<file path="src/rtl/ins_mem_pkg.sv">
// rtl/ins_mem_pkg.sv - shared instruction-memory constants and loader state encoding
package ins_mem_pkg;

  localparam int INS_ADDR_W = 12;
  localparam int INS_DATA_W = 32;
  localparam int INS_DEPTH  = 4096;

  typedef enum logic [2:0] {
    ST_IDLE  = 3'd0,
    ST_RECV  = 3'd1,
    ST_WRITE = 3'd2,
    ST_CHK   = 3'd3,
    ST_DONE  = 3'd4
  } ld_state_t;

endpackage

</file>
<file path="src/rtl/byte_packer.sv">
// rtl/byte_packer.sv - packs four stream bytes into one big-endian 32-bit word
//  clk, rst      : clock, synchronous active-high reset
//  clear         : drop any partial word (load start)
//  shift         : accept byte_in this cycle
//  byte_in       : stream byte
//  word          : first three held bytes followed by byte_in, i.e. the full word on the 4th shift
//  word_full     : this shift completes a word
module byte_packer (
  input  logic        clk,
  input  logic        rst,
  input  logic        clear,
  input  logic        shift,
  input  logic [7:0]  byte_in,
  output logic [31:0] word,
  output logic        word_full
);

  // Only three bytes need storing: the fourth is taken straight from byte_in
  // in the cycle it completes the word, and the counter wraps back to zero.
  logic [23:0] sr;
  logic [1:0]  cnt;

  always_ff @(posedge clk) begin
    if (rst || clear) begin
      sr  <= '0;
      cnt <= '0;
    end else if (shift) begin
      sr  <= {sr[15:0], byte_in};
      cnt <= cnt + 2'd1;
    end
  end

  assign word      = {sr, byte_in};
  assign word_full = shift && (cnt == 2'd3);

endmodule

</file>
<file path="src/rtl/ins_loader.sv">
// rtl/ins_loader.sv - byte-stream loader writing 32-bit words into instruction memory
//  Optional macro: LOAD_CHECKSUM_EN (adds CHK state and trailing XOR checksum byte)
//  clk, rst              : clock, synchronous active-high reset
//  start, base_addr,
//  word_count            : load request, sampled only in IDLE/DONE
//  byte_data, byte_valid,
//  byte_ready            : incoming byte stream handshake
//  mem_we, mem_addr,
//  mem_wdata             : instruction memory write port
//  cpu_halt, busy        : load in progress
//  done, err             : completion / error levels
module ins_loader
  import ins_mem_pkg::*;
#(
  parameter int ADDR_W = INS_ADDR_W,
  parameter int DATA_W = INS_DATA_W
) (
  input  logic              clk,
  input  logic              rst,
  input  logic              start,
  input  logic [ADDR_W-1:0] base_addr,
  input  logic [ADDR_W:0]   word_count,
  input  logic [7:0]        byte_data,
  input  logic              byte_valid,
  output logic              byte_ready,
  output logic              mem_we,
  output logic [ADDR_W-1:0] mem_addr,
  output logic [DATA_W-1:0] mem_wdata,
  output logic              cpu_halt,
  output logic              busy,
  output logic              done,
  output logic              err
);

  localparam logic [ADDR_W:0] MAX_COUNT = {1'b1, {ADDR_W{1'b0}}};

  ld_state_t         state, state_n;
  logic [ADDR_W-1:0] base_q;
  logic [ADDR_W:0]   count_q;
  logic [ADDR_W:0]   words_q;
  logic [ADDR_W:0]   words_inc;
  logic              accept;
  logic              idle_like;
  logic              count_ok;
  logic              load_start;
  logic              last_word;
  logic [31:0]       pk_word;
  logic              pk_full;
`ifdef LOAD_CHECKSUM_EN
  logic [7:0]        csum_q;
`endif

  assign accept     = byte_valid && byte_ready;
  assign idle_like  = (state == ST_IDLE) || (state == ST_DONE);
  assign count_ok   = (word_count != '0) && (word_count <= MAX_COUNT);
  assign load_start = start && idle_like && count_ok;
  assign words_inc  = words_q + 1'b1;
  assign last_word  = (words_inc == count_q);

  // The checksum byte arriving in CHK must not enter the packer.
  byte_packer u_packer (
    .clk       (clk),
    .rst       (rst),
    .clear     (load_start),
    .shift     (accept && (state == ST_RECV)),
    .byte_in   (byte_data),
    .word      (pk_word),
    .word_full (pk_full)
  );

  always_ff @(posedge clk) begin
    if (rst) state <= ST_IDLE;
    else     state <= state_n;
  end

  always_comb begin
    state_n = state;
    case (state)
      ST_IDLE, ST_DONE: begin
        if (start) state_n = count_ok ? ST_RECV : ST_DONE;
      end
      ST_RECV: begin
        if (pk_full) state_n = ST_WRITE;
      end
      ST_WRITE: begin
`ifdef LOAD_CHECKSUM_EN
        state_n = last_word ? ST_CHK : ST_RECV;
`else
        state_n = last_word ? ST_DONE : ST_RECV;
`endif
      end
      ST_CHK: begin
        if (accept) state_n = ST_DONE;
      end
      default: state_n = ST_IDLE;
    endcase
  end

  always_comb begin
    byte_ready = 1'b0;
    mem_we     = 1'b0;
    busy       = 1'b0;
    case (state)
      ST_RECV:  begin byte_ready = 1'b1; busy = 1'b1; end
      ST_WRITE: begin mem_we     = 1'b1; busy = 1'b1; end
      ST_CHK:   begin byte_ready = 1'b1; busy = 1'b1; end
      default:  ;
    endcase
  end

  assign cpu_halt = busy;

  always_ff @(posedge clk) begin
    if (rst) begin
      base_q    <= '0;
      count_q   <= '0;
      words_q   <= '0;
      mem_addr  <= '0;
      mem_wdata <= '0;
      done      <= 1'b0;
      err       <= 1'b0;
`ifdef LOAD_CHECKSUM_EN
      csum_q    <= '0;
`endif
    end else begin
      if (start && idle_like) begin
        if (count_ok) begin
          base_q  <= base_addr;
          count_q <= word_count;
          words_q <= '0;
          done    <= 1'b0;
          err     <= 1'b0;
`ifdef LOAD_CHECKSUM_EN
          csum_q  <= '0;
`endif
        end else begin
          done <= 1'b1;
          err  <= 1'b1;
        end
      end

      // Address and data are registered on the completing handshake so they
      // are valid throughout WRITE and then hold until the next word.
      if (pk_full) begin
        mem_addr  <= base_q + words_q[ADDR_W-1:0];
        mem_wdata <= pk_word;
      end

      if (state == ST_WRITE) begin
        words_q <= words_inc;
`ifndef LOAD_CHECKSUM_EN
        if (last_word) done <= 1'b1;
`endif
      end

`ifdef LOAD_CHECKSUM_EN
      if (accept && (state == ST_RECV)) csum_q <= csum_q ^ byte_data;
      if (accept && (state == ST_CHK)) begin
        done <= 1'b1;
        if (byte_data != csum_q) err <= 1'b1;
      end
`endif
    end
  end

endmodule

</file>
<file path="config.mk">
export PLATFORM = ihp-sg13g2
export DESIGN_NAME = ins_loader
export DESIGN_NICKNAME = d
export VERILOG_FILES = /design/src/rtl/ins_mem_pkg.sv /design/src/rtl/byte_packer.sv /design/src/rtl/ins_loader.sv
export SDC_FILE = /design/constraint.sdc
export NUM_CORES = 1
export LEC_CHECK = 0
export BUFFER_PORTS_ARGS = -buffer_cell sg13g2_buf_2
export CORE_MARGIN = 20
export CORE_UTILIZATION = 58
export CTS_CLUSTER_DIAMETER = 80
export DETAILED_ROUTE_END_ITERATION = 12
export GPL_TIMING_DRIVEN = 0
export PLACE_DENSITY = 0.88
export SYNTH_ARGS = -nofsm -noshare
export SYNTH_HDL_FRONTEND = slang
export SYNTH_HIERARCHICAL = 1
export SYNTH_SLANG_ARGS = --single-unit
</file>
<file path="constraint.sdc">
create_clock -name clk -period 1.9 [get_ports clk]
set_input_delay 0.19 -clock clk [delete_from_list [all_inputs] [get_ports clk]]
set_output_delay 0.19 -clock clk [all_outputs]
set_load 0.005 [all_outputs]
</file>
# == Word level (Yosys, flattened, before mapping) ==
# Cells that the tools add are included.
# totals
ff_bits,113
inputBits,37
out_inout_bits,50
# op_classes
n_addsub,3
order_cmp,1
eq_ne,9
muxes,16
n_reduce_logical,18
# ops
cell,n
$mux 13,3
$mux 3,5
$add 13x1->13 const B,1
$eq 13x13->1,1
$le 13x13->1 const B,1
$reduce_bool 13->1,1
$add 12x12->12,1
$pmux 3 s4,1
$mux 1,7
$eq 3x2->1 const B,2
$logic_and 1x1->1,6
$ne 2x2->1 const B,3
$reduce_and 2->1,2
$reduce_bool 2->1,2
$reduce_or 2->1,2
$eq 3x1->1 const B,1
$eq 3x3->1 const B,1
$logic_not 3->1,1
$reduce_and 3->1,1
$reduce_or 3->1,1
$add 2x1->2 const B,1
$eq 2x2->1 const B,1
$logic_or 1x1->1,2

# == Longest topological paths before layout ==
# Gate-level depths: netlist of the first run.
# depth
depth_word,8
depth_mapped,12
mapped_depth_nobuf,9

# == By module ==
# Netlist of the first run, hierarchy kept.
# modules_own_cells
mod,n_inst,cells_each,area_per_inst_um2
ins_loader,1,582,8844.9
byte_packer,1,123,2340.6

# == Worst setup path before layout of the first run ==
# No wires, ideal clock.
# synth_path
kind,register to register
from,register state[0]
to,register mem_wdata[29]
setup_ns,0.126
t_arrival_ns,1.422
required_time_ns,1.774
slack_ns,0.351
stages_incl_launch_ff,11
n_path_buf,5
path_cell_list,dfrbpq_1 nor2b_1 and3_1 buf_8 buf_4 and3_1 buf_1 buf_1 buf_1 nand2_1 a21oi_1
# synth_via
elab_chain_len,6
word_cells_on_any_way,7
cone_classes,eq/ne (2); mux (1); reduce/logical (4)
# synth_lines
element,line_no,rtl
from (decl),ins_loader.sv:37,"ld_state_t state, state_n;"
from (signal assigned),ins_loader.sv:73,else state <= state_n;
$eq 3x1->1 / $eq 3x2->1 (equally long branches),ins_loader.sv:103,case (state)
$reduce_or 2->1 (no line) (*),n/a,
$mux 1 (*),ins_loader.sv:103,
via byte_ready,ins_loader.sv:25,"output logic byte_ready,"
$logic_and 1x1->1 (*),ins_loader.sv:53,assign accept = byte_valid && byte_ready;
$logic_and 1x1->1 (*),ins_loader.sv:65,".shift (accept && (state == ST_RECV)),"
$logic_and 1x1->1 (*),byte_packer.sv:34,assign word_full = shift && (cnt == 2'd3);
via pk_full,ins_loader.sv:48,logic pk_full;
to (signal assigned),ins_loader.sv:146,mem_wdata <= pk_word;
to (decl),ins_loader.sv:28,"output logic [DATA_W-1:0] mem_wdata,"
# The timed path passes the listed nets; every way through them passes the cells marked *.
# A chain may end at the register's enable or synchronous reset.

# == Worst setup path after layout of the first run ==
# layout_path
from,input word_count[8]
to,register u_packer.sr[4]
# layout_via
elab_chain_len,4
word_cells_on_any_way,5
cone_classes,order compare (1); reduce/logical (4)
# layout_lines
element,line_no,rtl
from (decl),ins_loader.sv:22,"input logic [ADDR_W:0] word_count,"
$le 13x13->1 / $reduce_bool 13->1 (equally long branches),ins_loader.sv:55,assign count_ok = (word_count != '0) && (word_count <= MAX_COUNT);
$logic_and 1x1->1 (*),ins_loader.sv:55,
$logic_and 1x1->1 (*),ins_loader.sv:56,assign load_start = start && idle_like && count_ok;
via load_start,ins_loader.sv:45,logic load_start;
$logic_or 1x1->1 (*),byte_packer.sv:24,if (rst || clear) begin
to (signal assigned),byte_packer.sv:28,"sr <= {sr[15:0], byte_in};"
to (decl),byte_packer.sv:20,logic [23:0] sr;
# Marked as above.

==> results by group, run 1 <==
Critical path
  • CP Capture Type: register
  • CP arrival: 2250 ps
  • CP required: 2200 ps
  • Startpoint types: input port
  • Critical path class: in2reg
  • CP Launch Point: word_count[8]
  • Worst r2r src: words_q[0]
  • Crit Path Max Fanout: 8

Clock tree
  • Clock root buffer: buf_4
  • CTS Sinks: 113
  • Worst-Skew Late Latency: 430 ps
  • Max Root-Sink Buffers: 3
  • CTS buffer count: 49
  • Worst-path clk slew: 40 ps
  • Max H-tree Level: 5
  • CTS tree: done

Cells and area
  • Area growth, synth to finish: 33.0%
  • Layout Nets: 1,083
  • Sequential cell area: 5540 µm²
  • Design Area, Final: 14,900 µm²
  • Final core utilization: 79.1%
  • Multi-input logic area: 4830 µm²
  • Final std cells w/o fill: 1,059
  • # diodes: 0
  • Fillers: 719
  • Share of cells above drive strength 1: 20.8%

Min path
  • HP Start: byte_valid
  • Worst min path class: in2reg

Routing
  • Final routed DRC violation total: 0
  • Detailed Routing Iterations Pass 1: 5
  • Wire per inst: 28.5 µm
  • Vias per inst: 6.09
  • Vias: 6,446
  • DR iter-0 viols: 624
  • Routed Antenna Nets: 0
  • Final Routed Wirelength: 30,200 µm

Logic synthesis
  • Seq cells post-synth: 113
  • Mapped Cells: 705
  • Register area share after synthesis: 49.5%
  • Most common cell in the netlist: nand2_1
  • Ys Warns: 4
  • Largest cells by area after synthesis: dfrbpq_1 (49%), nand2_1 (8.2%), a21oi_1 (7.4%)
  • Cell Area, Synth: 11,200 µm²
  • Ys flop type: dfrbpq_1
  • Unique masters post-synth: 36
  • Mapped Avg Cell Area: 15.9 µm²
  • Synth cell count leaders: nand2_1 (127), dfrbpq_1 (113), a21oi_1 (91)
  • Post-synth top area share: 49.5%
  • Synth area leader: dfrbpq_1

Power and ir drop
  • Sw frac: 18.5%
  • Psw: 1.08 mW
  • Leakage power: 362 nW
  • PwrDens: 391 nW/µm²
  • Clock power share: 36.1%
  • Int Pwr: 4.73 mW
  • Pwr Total: 5.81 mW
  • Gate power share: 7.0%
  • Seq pwr share: 56.9%
  • Peak supply drop: 7.07 mV

Global routing
  • First-pass GRT wire length: 42,100 µm
  • Number of global-route vias before repair: 6,040
  • Metal3 GRT Util: 17.3%
  • GRT Residual Overflow: 0
  • Global router's overall resource usage: 11.7%
  • Metal2 Track Usage GR: 30.0%
  • Gr busiest metal: Metal2
  • Global Route Metal4 Usage: 0.974%
  • Initial antenna violation count: 0
  • Largest net degree at the start of global routing: 17

Timing
  • Fin crit period: 1950 ps
  • Final setup vio count: 19
  • Fmax: 514 MHz
  • Max-fanout violation count: 1
  • Relative max-transition margin: 87.7%
  • Slew Limit Fails: 0
  • Final Hold Viols: 0
  • Worst-margin pin slew: 308 ps
  • Post-route setup slack: -46.2 ps
  • Hold WS: 33.8 ps
  • Final worst path period share: 102%
  • Setup TNS: -603 ps
  • Clock skew: 11.7 ps

Job
  • Max Cap Viol: 0

Place
  • Post-DP Area: 13,100 µm²
  • Pre-CTS WS: -646 ps
  • DP HPWL: 17,800 µm
  • DP Cell Count: 943
  • IO Port Bufs: 86
  • Gpl congestion: 0.545

Floorplan
  • Num rows: 36
  • Width of the die: 179 µm
  • Die height: 179 µm
  • Starting density of the core: 59.5%
  • Core area: 18,800 µm²
  • Tap cells: 0
  • Die ar.: 32,000 µm²
  • I/O pin count: 87

Status
  • Failing checks: fanout limit, setup timing
  • Status: complete, but fails checks
[state kept, by name, summed over array words and instances (netlist names)]
register	cells
mem_addr	12
u_packer/sr	24
base_q	12
done	1
mem_wdata	32
u_packer/cnt	2
words_q	13
err	1
count_q	13
state	3
[final cells by class]
cell class                 count  share of cell area, %
buffer                        61                   4.99
clock buffer                  49                   5.76
clock inverter                15                  0.549
inverter                      16                  0.610
multi-input combinational    510                   32.5
sequential                   113                   37.3
tie                          113                   5.51
timing repair buffer         182                   12.9
[path summary, 6_finish.rpt]
| check | to | slack (ps) | cells after the start |
|---|---|---|---|
| worst min-delay path | state[1] | 30 | 3 |
| worst min register to register | mem_wdata[30] | 300 | 2 |
| worst max-delay path | u_packer/sr[4] | -50 | 17 |
| worst max register to register | done | -20 | 13 |
[critical path, stage by stage]
cell and delay [ps]:
buf_2 70, nor4_1 250, nand3_1 190, buf_4 130, xor2_1 150, nand2_1 90
buf_2 110, buf_2 130, inv_1 80, buf_4 130, buf_2 110, buf_4 140
or2_1 110, buf_8 100, buf_16 80, buf_4 130, a21oi_2 40
[layout by cell type (no fill, tap or decap), drive strengths merged]
cell,Yosys,routed
buf,64,259
nand2,129,129
tiehi,2,113
dfrbpq,113,113
a21oi,109,109
nand2b,65,65
nor2,47,47
dlygate4sd3,0,33
inv,16,31
o21ai,28,28
nor3,19,19
xnor2,18,18
nand3,14,14
xor2,13,13
a21o,10,10
a22oi,8,8
nand3b,7,7
nor2b,7,7
nand4,6,6
and2,5,5
or2,5,5
nor4,5,5
mux2,4,4
and3,4,4
or3,3,3
a221oi,2,2
and4,2,2
[layer usage]
layer / vias to the layer above / wire [µm]
Metal2: 2939 / 14200
Metal4: 34 / 3250
Metal5: - / 180
Metal3: 474 / 12600
Metal1: 2999 / -
[logic make-up after synthesis]
family	count (synthesis)	synth area share (%)
compound gates	157	14.2
simple gates	318	24.0
xor+xnor	31	4.02
mux	4	0.649
other cells	2	0.130
buf+inv	80	7.51
flops	113	49.5
[power groups by stage]
stage / logic (mW) / registers (mW) / clock network [mW]
finish: 0.409 / 3.30 / 2.10
global route: 0.434 / 3.30 / 2.22
CTS: 0.366 / 3.30 / 2.05
detailed placement: 0.315 / 3.33 / 0
global placement: 0.294 / 3.33 / 0
floorplan: 0.213 / 3.33 / 0
[what timing repair did]
action / in CTS / in global routing
pin swaps: 1 / 8
setup buffers: 2 / 20
hold buffers: 33 / 0
hold endpoints to repair: 34 / 0
endpoints found under the setup margin: 68 / 58
resized for setup: 21 / 24
gates cloned: 0 / 0
Note: power is estimated with default switching activity, not from simulation.
==> inputs of run 2 (changes only) <==
Settings changed: SYNTH_HIERARCHICAL 1 to not set.
==> run 2 against run 1 <==
  * The flow still finishes with violations (fanout limit, setup timing)
  * Register-to-register slack worse by 30 ps
  * Sequential share of layout area grew 1.2 points
  * Die area down 2.9%
  * Count of clock-buffer cells in the layout unchanged
  * Power down 2.1%
  * First-iteration DRC count down 26%
  * Largest cell class unchanged
==> results by group, run 2 <==
Routing
  • Final routed DRC violation total: 0 (unchanged)
  • Vias per inst: 6.08 (-0.18%)
  • DR iter-0 viols: 459 (-26%)
  • Wire per inst: 27.2 µm (-4.9%)
  • Detailed Routing Iterations Pass 1: 4 (-1)
  • Final Routed Wirelength: 28,700 µm (-5.1%)
  • Routed Antenna Nets: 0 (unchanged)
  • Vias: 6,422 (-0.37%)

Logic synthesis
  • Post-synthesis simple-gate area fraction: 22.6% (-1.5 points)
  • Mapped Cells: 696 (-1.3%)
  • Post-synth top area share: 51.4% (+1.9 points)
  • Synth area leader: dfrbpq_1
  • Register area share after synthesis: 51.4% (+1.9 points)
  • Mapped Avg Cell Area: 15.5 µm² (-2.4%)
  • Post-synthesis xor/xnor area fraction: 4.85% (+0.83 points)
  • Unique masters post-synth: 35 (-2.8%)
  • Ys Warns: 1 (-3)
  • Multiplexer share of the synthesized area: 0.674% (+0.025 points)
  • Ys flop type: dfrbpq_1
  • Largest family of logic cells by synthesized area: simple AND/OR/NAND/NOR gates
  • Compound-gate portion of the synthesized area: 14.6% (+0.44 points)
  • Synth cell count leaders: nand2_1 (191), a21oi_1 (117), dfrbpq_1 (113)
  • Cell Area, Synth: 10,800 µm² (-3.7%)
  • Most common cell in the netlist: nand2_1
  • Largest cells by area after synthesis: dfrbpq_1 (51%), nand2_1 (13%), a21oi_1 (9.9%)
  • Seq cells post-synth: 113 (unchanged)

Place
  • DP HPWL: 17,500 µm (-1.7%)
  • Pre-CTS WS: -250 ps (+396 ps)
  • Gpl congestion: 0.509 (-6.6%)
  • IO Port Bufs: 86 (unchanged)
  • DP Cell Count: 939 (-0.42%)

Global routing
  • Global Route Metal4 Usage: 1.58% (+0.60 points)
  • First-pass GRT wire length: 41,900 µm (-0.53%)
  • Initial antenna violation count: 0 (unchanged)
  • Number of global-route vias before repair: 6,080 (+0.66%)
  • Largest net degree at the start of global routing: 17 (unchanged)
  • Gr busiest metal: Metal2
  • GRT Residual Overflow: 0 (unchanged)
  • Metal3 GRT Util: 17.0% (-0.26 points)
  • Global router's overall resource usage: 11.8% (+0.18 points)
  • Metal2 Track Usage GR: 30.6% (+0.61 points)

Floorplan
  • Width of the die: 176 µm (-1.4%)
  • Die height: 176 µm (-1.4%)
  • Core area: 18,000 µm² (-4.5%)
  • Tap cells: 0 (unchanged)
  • I/O pin count: 87 (unchanged)
  • Num rows: 35 (-2.8%)
  • Starting density of the core: 59.9% (+0.49 points)
  • Die ar.: 31,100 µm² (-2.9%)

Critical path
  • Worst r2r src: state[0]
  • Crit Path Max Fanout: 8 (unchanged)
  • Startpoint types: register
  • CP Launch Point: state[0]
  • CP required: 2190 ps (about the same)
  • CP Capture Type: register
  • Critical path class: reg2reg
  • CP arrival: 2240 ps (about the same)
  • R2R depth: 12 (-1)

Cells and area
  • Area growth, synth to finish: 33.7%
  • Final std cells w/o fill: 1,057 (-0.19%)
  • Largest registers: mem_wdata (32), u_packer.sr (24)
  • Largest Register: mem_wdata
  • Most frequent cells in the layout: nand2_1 (190), a21oi_1 (117), tiehi (113)
  • Largest register FFs: 32 (unchanged)
  • # diodes: 0 (unchanged)
  • Share of cells above drive strength 1: 16.3% (-4.5 points)
  • Layout Nets: 1,081 (-0.18%)
  • Most common cell after layout, fill and taps aside: nand2_1

Clock tree
  • Worst-path clk slew: 50 ps (about the same)
  • Max H-tree Level: 5 (unchanged)
  • Clock root buffer: buf_4
  • Max Root-Sink Buffers: 3 (unchanged)
  • CTS buffer count: 49 (unchanged)
  • Worst-Skew Late Latency: 430 ps (about the same)
  • CTS tree: done
  • CTS Sinks: 113 (unchanged)

Timing
  • Unrepaired setup endpoints after global routing: true
  • Final worst path period share: 103% (about the same)
  • Fin crit period: 1950 ps (+1.59 ps)
  • Worst-margin pin slew: 359 ps (+50.9 ps)
  • Post-route setup slack: -47.8 ps (-1.59 ps)
  • Slew Limit Fails: 0 (unchanged)
  • Max-fanout violation count: 1 (unchanged)
  • Final Hold Viols: 0 (unchanged)
  • Fmax: 513 MHz (about the same)
  • Clock skew: 12.8 ps (+1.11 ps)
  • Relative max-transition margin: 85.7% (-2.0 points)
  • Final setup vio count: 4 (-15)

Min path
  • HP Start: rst
  • Hold depth: 4 (+1)
  • Worst min path class: in2reg

Job
  • Max Cap Viol: 0 (unchanged)

Status
  • Status: complete, but fails checks
  • Failing checks: fanout limit, setup timing

Power and ir drop
  • Leakage power: 324 nW (-11%)
  • Peak supply drop: 4.05 mV (-43%)
  • PwrDens: 395 nW/µm² (+1.1%)
-- run 2: cell types whose count changed in the layout (fill, tap and decap cells not counted), moves of 10 or more --
| cell | previous run | this run |
|---|---|---|
| buf_4 | 50 | 40 |
| a21oi_1 | 90 | 117 |
| buf_1 | 78 | 95 |
| nand2_1 | 126 | 190 |
| nand2b_1 | 65 | 7 |
| buf_8 | 29 | 19 |
| a21oi_2 | 19 | 0 |
-- run 2: area by class of cell --
type / instances / area (µm²)
clock inverter: 15 / 81.6
sequential: 113 / 5540
inverter: 16 / 88.9
buffer: 55 / 488
multi-input combinational: 509 / 4620
timing repair buffer: 187 / 1910
clock buffer: 49 / 856
tie: 113 / 820
fill: 698 / 3570
-- run 2: through the flow --
step	area [µm²]	TNS (ps)	util (%)	power, mW	hold slack, ps
2_1_floorplan	11600	0	-	3.45	273
3_3_place_gp	12400	-60.1	68.8	3.52	284
3_5_place_dp	12700	-5310	70.6	3.54	284
4_1_cts	14200	0	79.2	5.60	8.48
5_1_grt	14400	-653	80.1	5.82	4.94
6_report	14400	-83.0	80.1	5.69	32.3
-- run 2: what timing repair did --
action,CTS,global route
hold buffers,35,0
pin swaps,3,9
endpoints found under the setup margin,41,50
setup buffers,3,18
hold endpoints to repair,43,0
gates resized for setup,6,23
-- run 2: metal layers --
metal	routed length, µm	share of wire [%]	vias up
Metal1	-	-	3007
Metal2	13500	47	2891
Metal3	11300	39	506
Metal4	3810	13	18
Metal5	102	0.36	-
-- run 2: report_power, final --
group          switching (mW)  internal, mW  total, mW
clock network           0.817          1.27       2.09
registers              0.0219          3.26       3.28
logic                   0.186         0.129      0.315
total                    1.03          4.66       5.69
-- run 2: logic make-up after synthesis --
kind of cell	count (synthesis)
AOI/OAI and AO/OA	165
DFF	113
xor gates and xnor gates	36
other	1
buffers and inverters	73
muxes	4
and+or+nand+nor	304
-- run 2: worst paths after layout --
path / slack, ps / to
worst max-delay path: -50 / mem_wdata[11]
worst min-delay path: 30 / mem_addr[10]
worst max register to register: -50 / mem_wdata[11]
worst min register to register: 290 / mem_wdata[19]
-- run 2: critical path, stage by stage, from the launching register on --
cell	delay, ps
dfrbpq_1	220
inv_1	110
nor2_2	120
and3_1	170
buf_2	100
buf_2	140
and3_1	150
buf_1	110
buf_4	150
buf_1	140
buf_2	170
nand2_1	80
a21oi_1	130
==> inputs of run 3 (changes only) <==
Settings changed: MAX_ROUTING_LAYER set to Metal4.
==> run 3 against run 2 <==
  * The flow still finishes with violations (fanout limit, setup timing)
  * Non-clock buffer count did not move
  * Hold slack improved by 2.7 ps
  * Sequential share of layout area did not move
  * Design area stayed put
  * First-iteration DRC count up 19%
  * Clock skew up 1.7 ps
  * Clock power about the same
==> results by group, run 3 (synthesized netlist as in run 2, its figures left out) <==
Critical path
  • Crit Path Max Fanout: 8 (unchanged)
  • Reg2reg setup slack: -200 ps (-150 ps)
  • CP Depth: 12 (unchanged)
  • Bufs and invs on worst path: 7 (unchanged)
  • CP delay by family, top: buffers and inverters
  • Slowest-stage cell, CP: dfrbpq_1
  • CP required: 2170 ps (-20 ps)
  • Crit path top cell by count: buf_2
  • CP Capture Type: register
  • Critical path's largest stage delay: 230 ps (about the same)
  • Critical path class: reg2reg
  • CP arrival: 2360 ps (+120 ps)
  • Startpoint types: register
  • R2R depth: 12 (unchanged)
  • Crit-path cells: inv_1, nor2_2, and3_1, buf_2, buf_2, and3_1, buf_1, buf_4, buf_1, buf_2, nand2_1, a21oi_1

Floorplan
  • Num rows: 35 (unchanged)
  • I/O pin count: 87 (unchanged)
  • Starting density of the core: 59.9% (unchanged)
  • Die height: 176 µm (unchanged)
  • Tap cells: 0 (unchanged)
  • Die ar.: 31,100 µm² (unchanged)
  • Core area: 18,000 µm² (unchanged)
  • Width of the die: 176 µm (unchanged)

Cells and area
  • Multi-input logic area: 4620 µm² (unchanged)
  • Largest Register: mem_wdata
  • Largest registers: mem_wdata (32), u_packer.sr (24)
  • Share of cells above drive strength 1: 16.3% (unchanged)
  • Most common cell after layout, fill and taps aside: nand2_1
  • # diodes: 0 (unchanged)
  • Most frequent cells in the layout: nand2_1 (190), a21oi_1 (117), tiehi (113)
  • Sequential cell area: 5540 µm² (unchanged)
  • Layout Nets: 1,081 (unchanged)
  • Fillers: 708 (+1.4%)
  • Area growth, synth to finish: 33.7% (unchanged)
  • Largest register FFs: 32 (unchanged)

Clock tree
  • CTS Sinks: 113 (unchanged)
  • Max Root-Sink Buffers: 3 (unchanged)
  • Clock root buffer: buf_4
  • CTS tree: done
  • Max H-tree Level: 5 (unchanged)
  • Worst-path clk slew: 50 ps (about the same)
  • Worst-Skew Late Latency: 440 ps (about the same)
  • CTS buffer count: 49 (unchanged)

Min path
  • Worst min path class: in2reg
  • Hold depth: 4 (unchanged)

Timing
  • Setup TNS: -427 ps (-344 ps)
  • Hold WS: 35.0 ps (+2.72 ps)
  • Post-route setup slack: -196 ps (-149 ps)
  • Final Hold Viols: 0 (unchanged)
  • Fin crit period: 2100 ps (+149 ps)
  • Relative max-transition margin: 84.2% (-1.5 points)
  • Max-fanout violation count: 1 (unchanged)
  • Slew Limit Fails: 0 (unchanged)
  • Final worst path period share: 110% (+7.8 points)
  • Worst-margin pin slew: 397 ps (+38.1 ps)
  • Unrepaired setup endpoints after global routing: true
  • Clock skew: 14.5 ps (+1.68 ps)
  • Final setup vio count: 8 (+4)
  • Fmax: 477 MHz (-7.1%)

Global routing
  • First-pass GRT wire length: 42,100 µm (+0.60%)
  • Number of global-route vias before repair: 6,085 (+0.082%)
  • GRT Residual Overflow: 0 (unchanged)
  • Global router's overall resource usage: 16.5% (+4.6 points)
  • Initial antenna violation count: 0 (unchanged)
  • Largest net degree at the start of global routing: 17 (unchanged)

Place
  • IO Port Bufs: 86 (unchanged)
  • Pre-CTS WS: -250 ps (unchanged)
  • DP HPWL: 17,500 µm (unchanged)
  • Gpl congestion: 0.630 (+24%)

Routing
  • Metal2 wire length: 14,200 µm (+5.2%)
  • Final routed DRC violation total: 0 (unchanged)
  • Routed Metal3 length: 11,700 µm (+3.9%)
  • Vias per inst: 6.09 (+0.16%)
  • Routed Antenna Nets: 0 (unchanged)
  • DR iter-0 viols: 547 (+19%)
  • Wire per inst: 27.9 µm (+2.8%)
  • Detailed Routing Iterations Pass 1: 5 (+1)
  • Metal4 wire length: 3580 µm (-6.2%)
  • Final Routed Wirelength: 29,500 µm (+2.8%)
  • Vias: 6,432 (+0.16%)

Power and ir drop
  • Leakage power: 321 nW (-0.73%)
  • PwrDens: 396 nW/µm² (+0.30%)
  • Peak supply drop: 10.9 mV (+170%)

Status
  • Status: complete, but fails checks
  • Failing checks: fanout limit, setup timing

Job
  • Max Cap Viol: 0 (unchanged)
run 3: cell counts in the layout (fill, tap and decap cells not counted):
Identical to the previous run, type by type.
run 3: power breakdown:
part / switching (mW) / internal, mW
Sequential: 0.0219 / 3.26
Combinational: 0.189 / 0.129
Clock: 0.831 / 1.27
Total: 1.04 / 4.66
run 3: final timing paths:
kind / startpoint / to
setup / recovery: state[0] / mem_wdata[13]
hold / removal: rst / mem_addr[10]
setup reg to reg: state[0] / mem_wdata[13]
hold reg to reg: mem_wdata[14] / mem_wdata[14]
run 3: final cells by class:
cell class | instances | area share (%)
flip-flops and latches | 113 | 38.5
multi-input cells | 509 | 32.1
repair buffers | 187 | 13.2
clock buffers | 49 | 5.95
tie cells | 113 | 5.69
plain buffers | 55 | 3.39
inverters | 16 | 0.617
clock inverters | 15 | 0.567
run 3: what timing repair did:
action                                  CTS  global route
setup buffers                             3            18
pin swaps                                 3             9
gates resized for setup                   6            23
hold buffers                             35             0
endpoints found under the hold margin    43             0
endpoints found under the setup margin   41            51
run 3: through the flow:
step	instances	power (mW)	cell area, µm²	utilization [%]
final	1057	5.71	14400	80.1
after global routing	1057	5.84	14400	80.1
after CTS	1041	5.60	14200	79.2
after detailed placement	939	3.54	12700	70.6
after global placement	894	3.52	12400	68.8
after floorplan	808	3.45	11600	-
run 3: worst reg2reg max path: cells and delay by family, from the launching register on:
kind                   cells  stage delay (ps)
AO/OA/AOI/OAI              1              200
buffers and inverters      7              970
flip-flops                 1              230
AND/OR/NAND/NOR            4              540
run 3: per-layer routing:
layer	vias up	GRT usage, %	part of all wire, %
Metal1	3008	-	-
Metal2	2908	30.6	48
Metal3	516	17.0	40
Metal4	0	1.71	12
Metal5	-	-	0
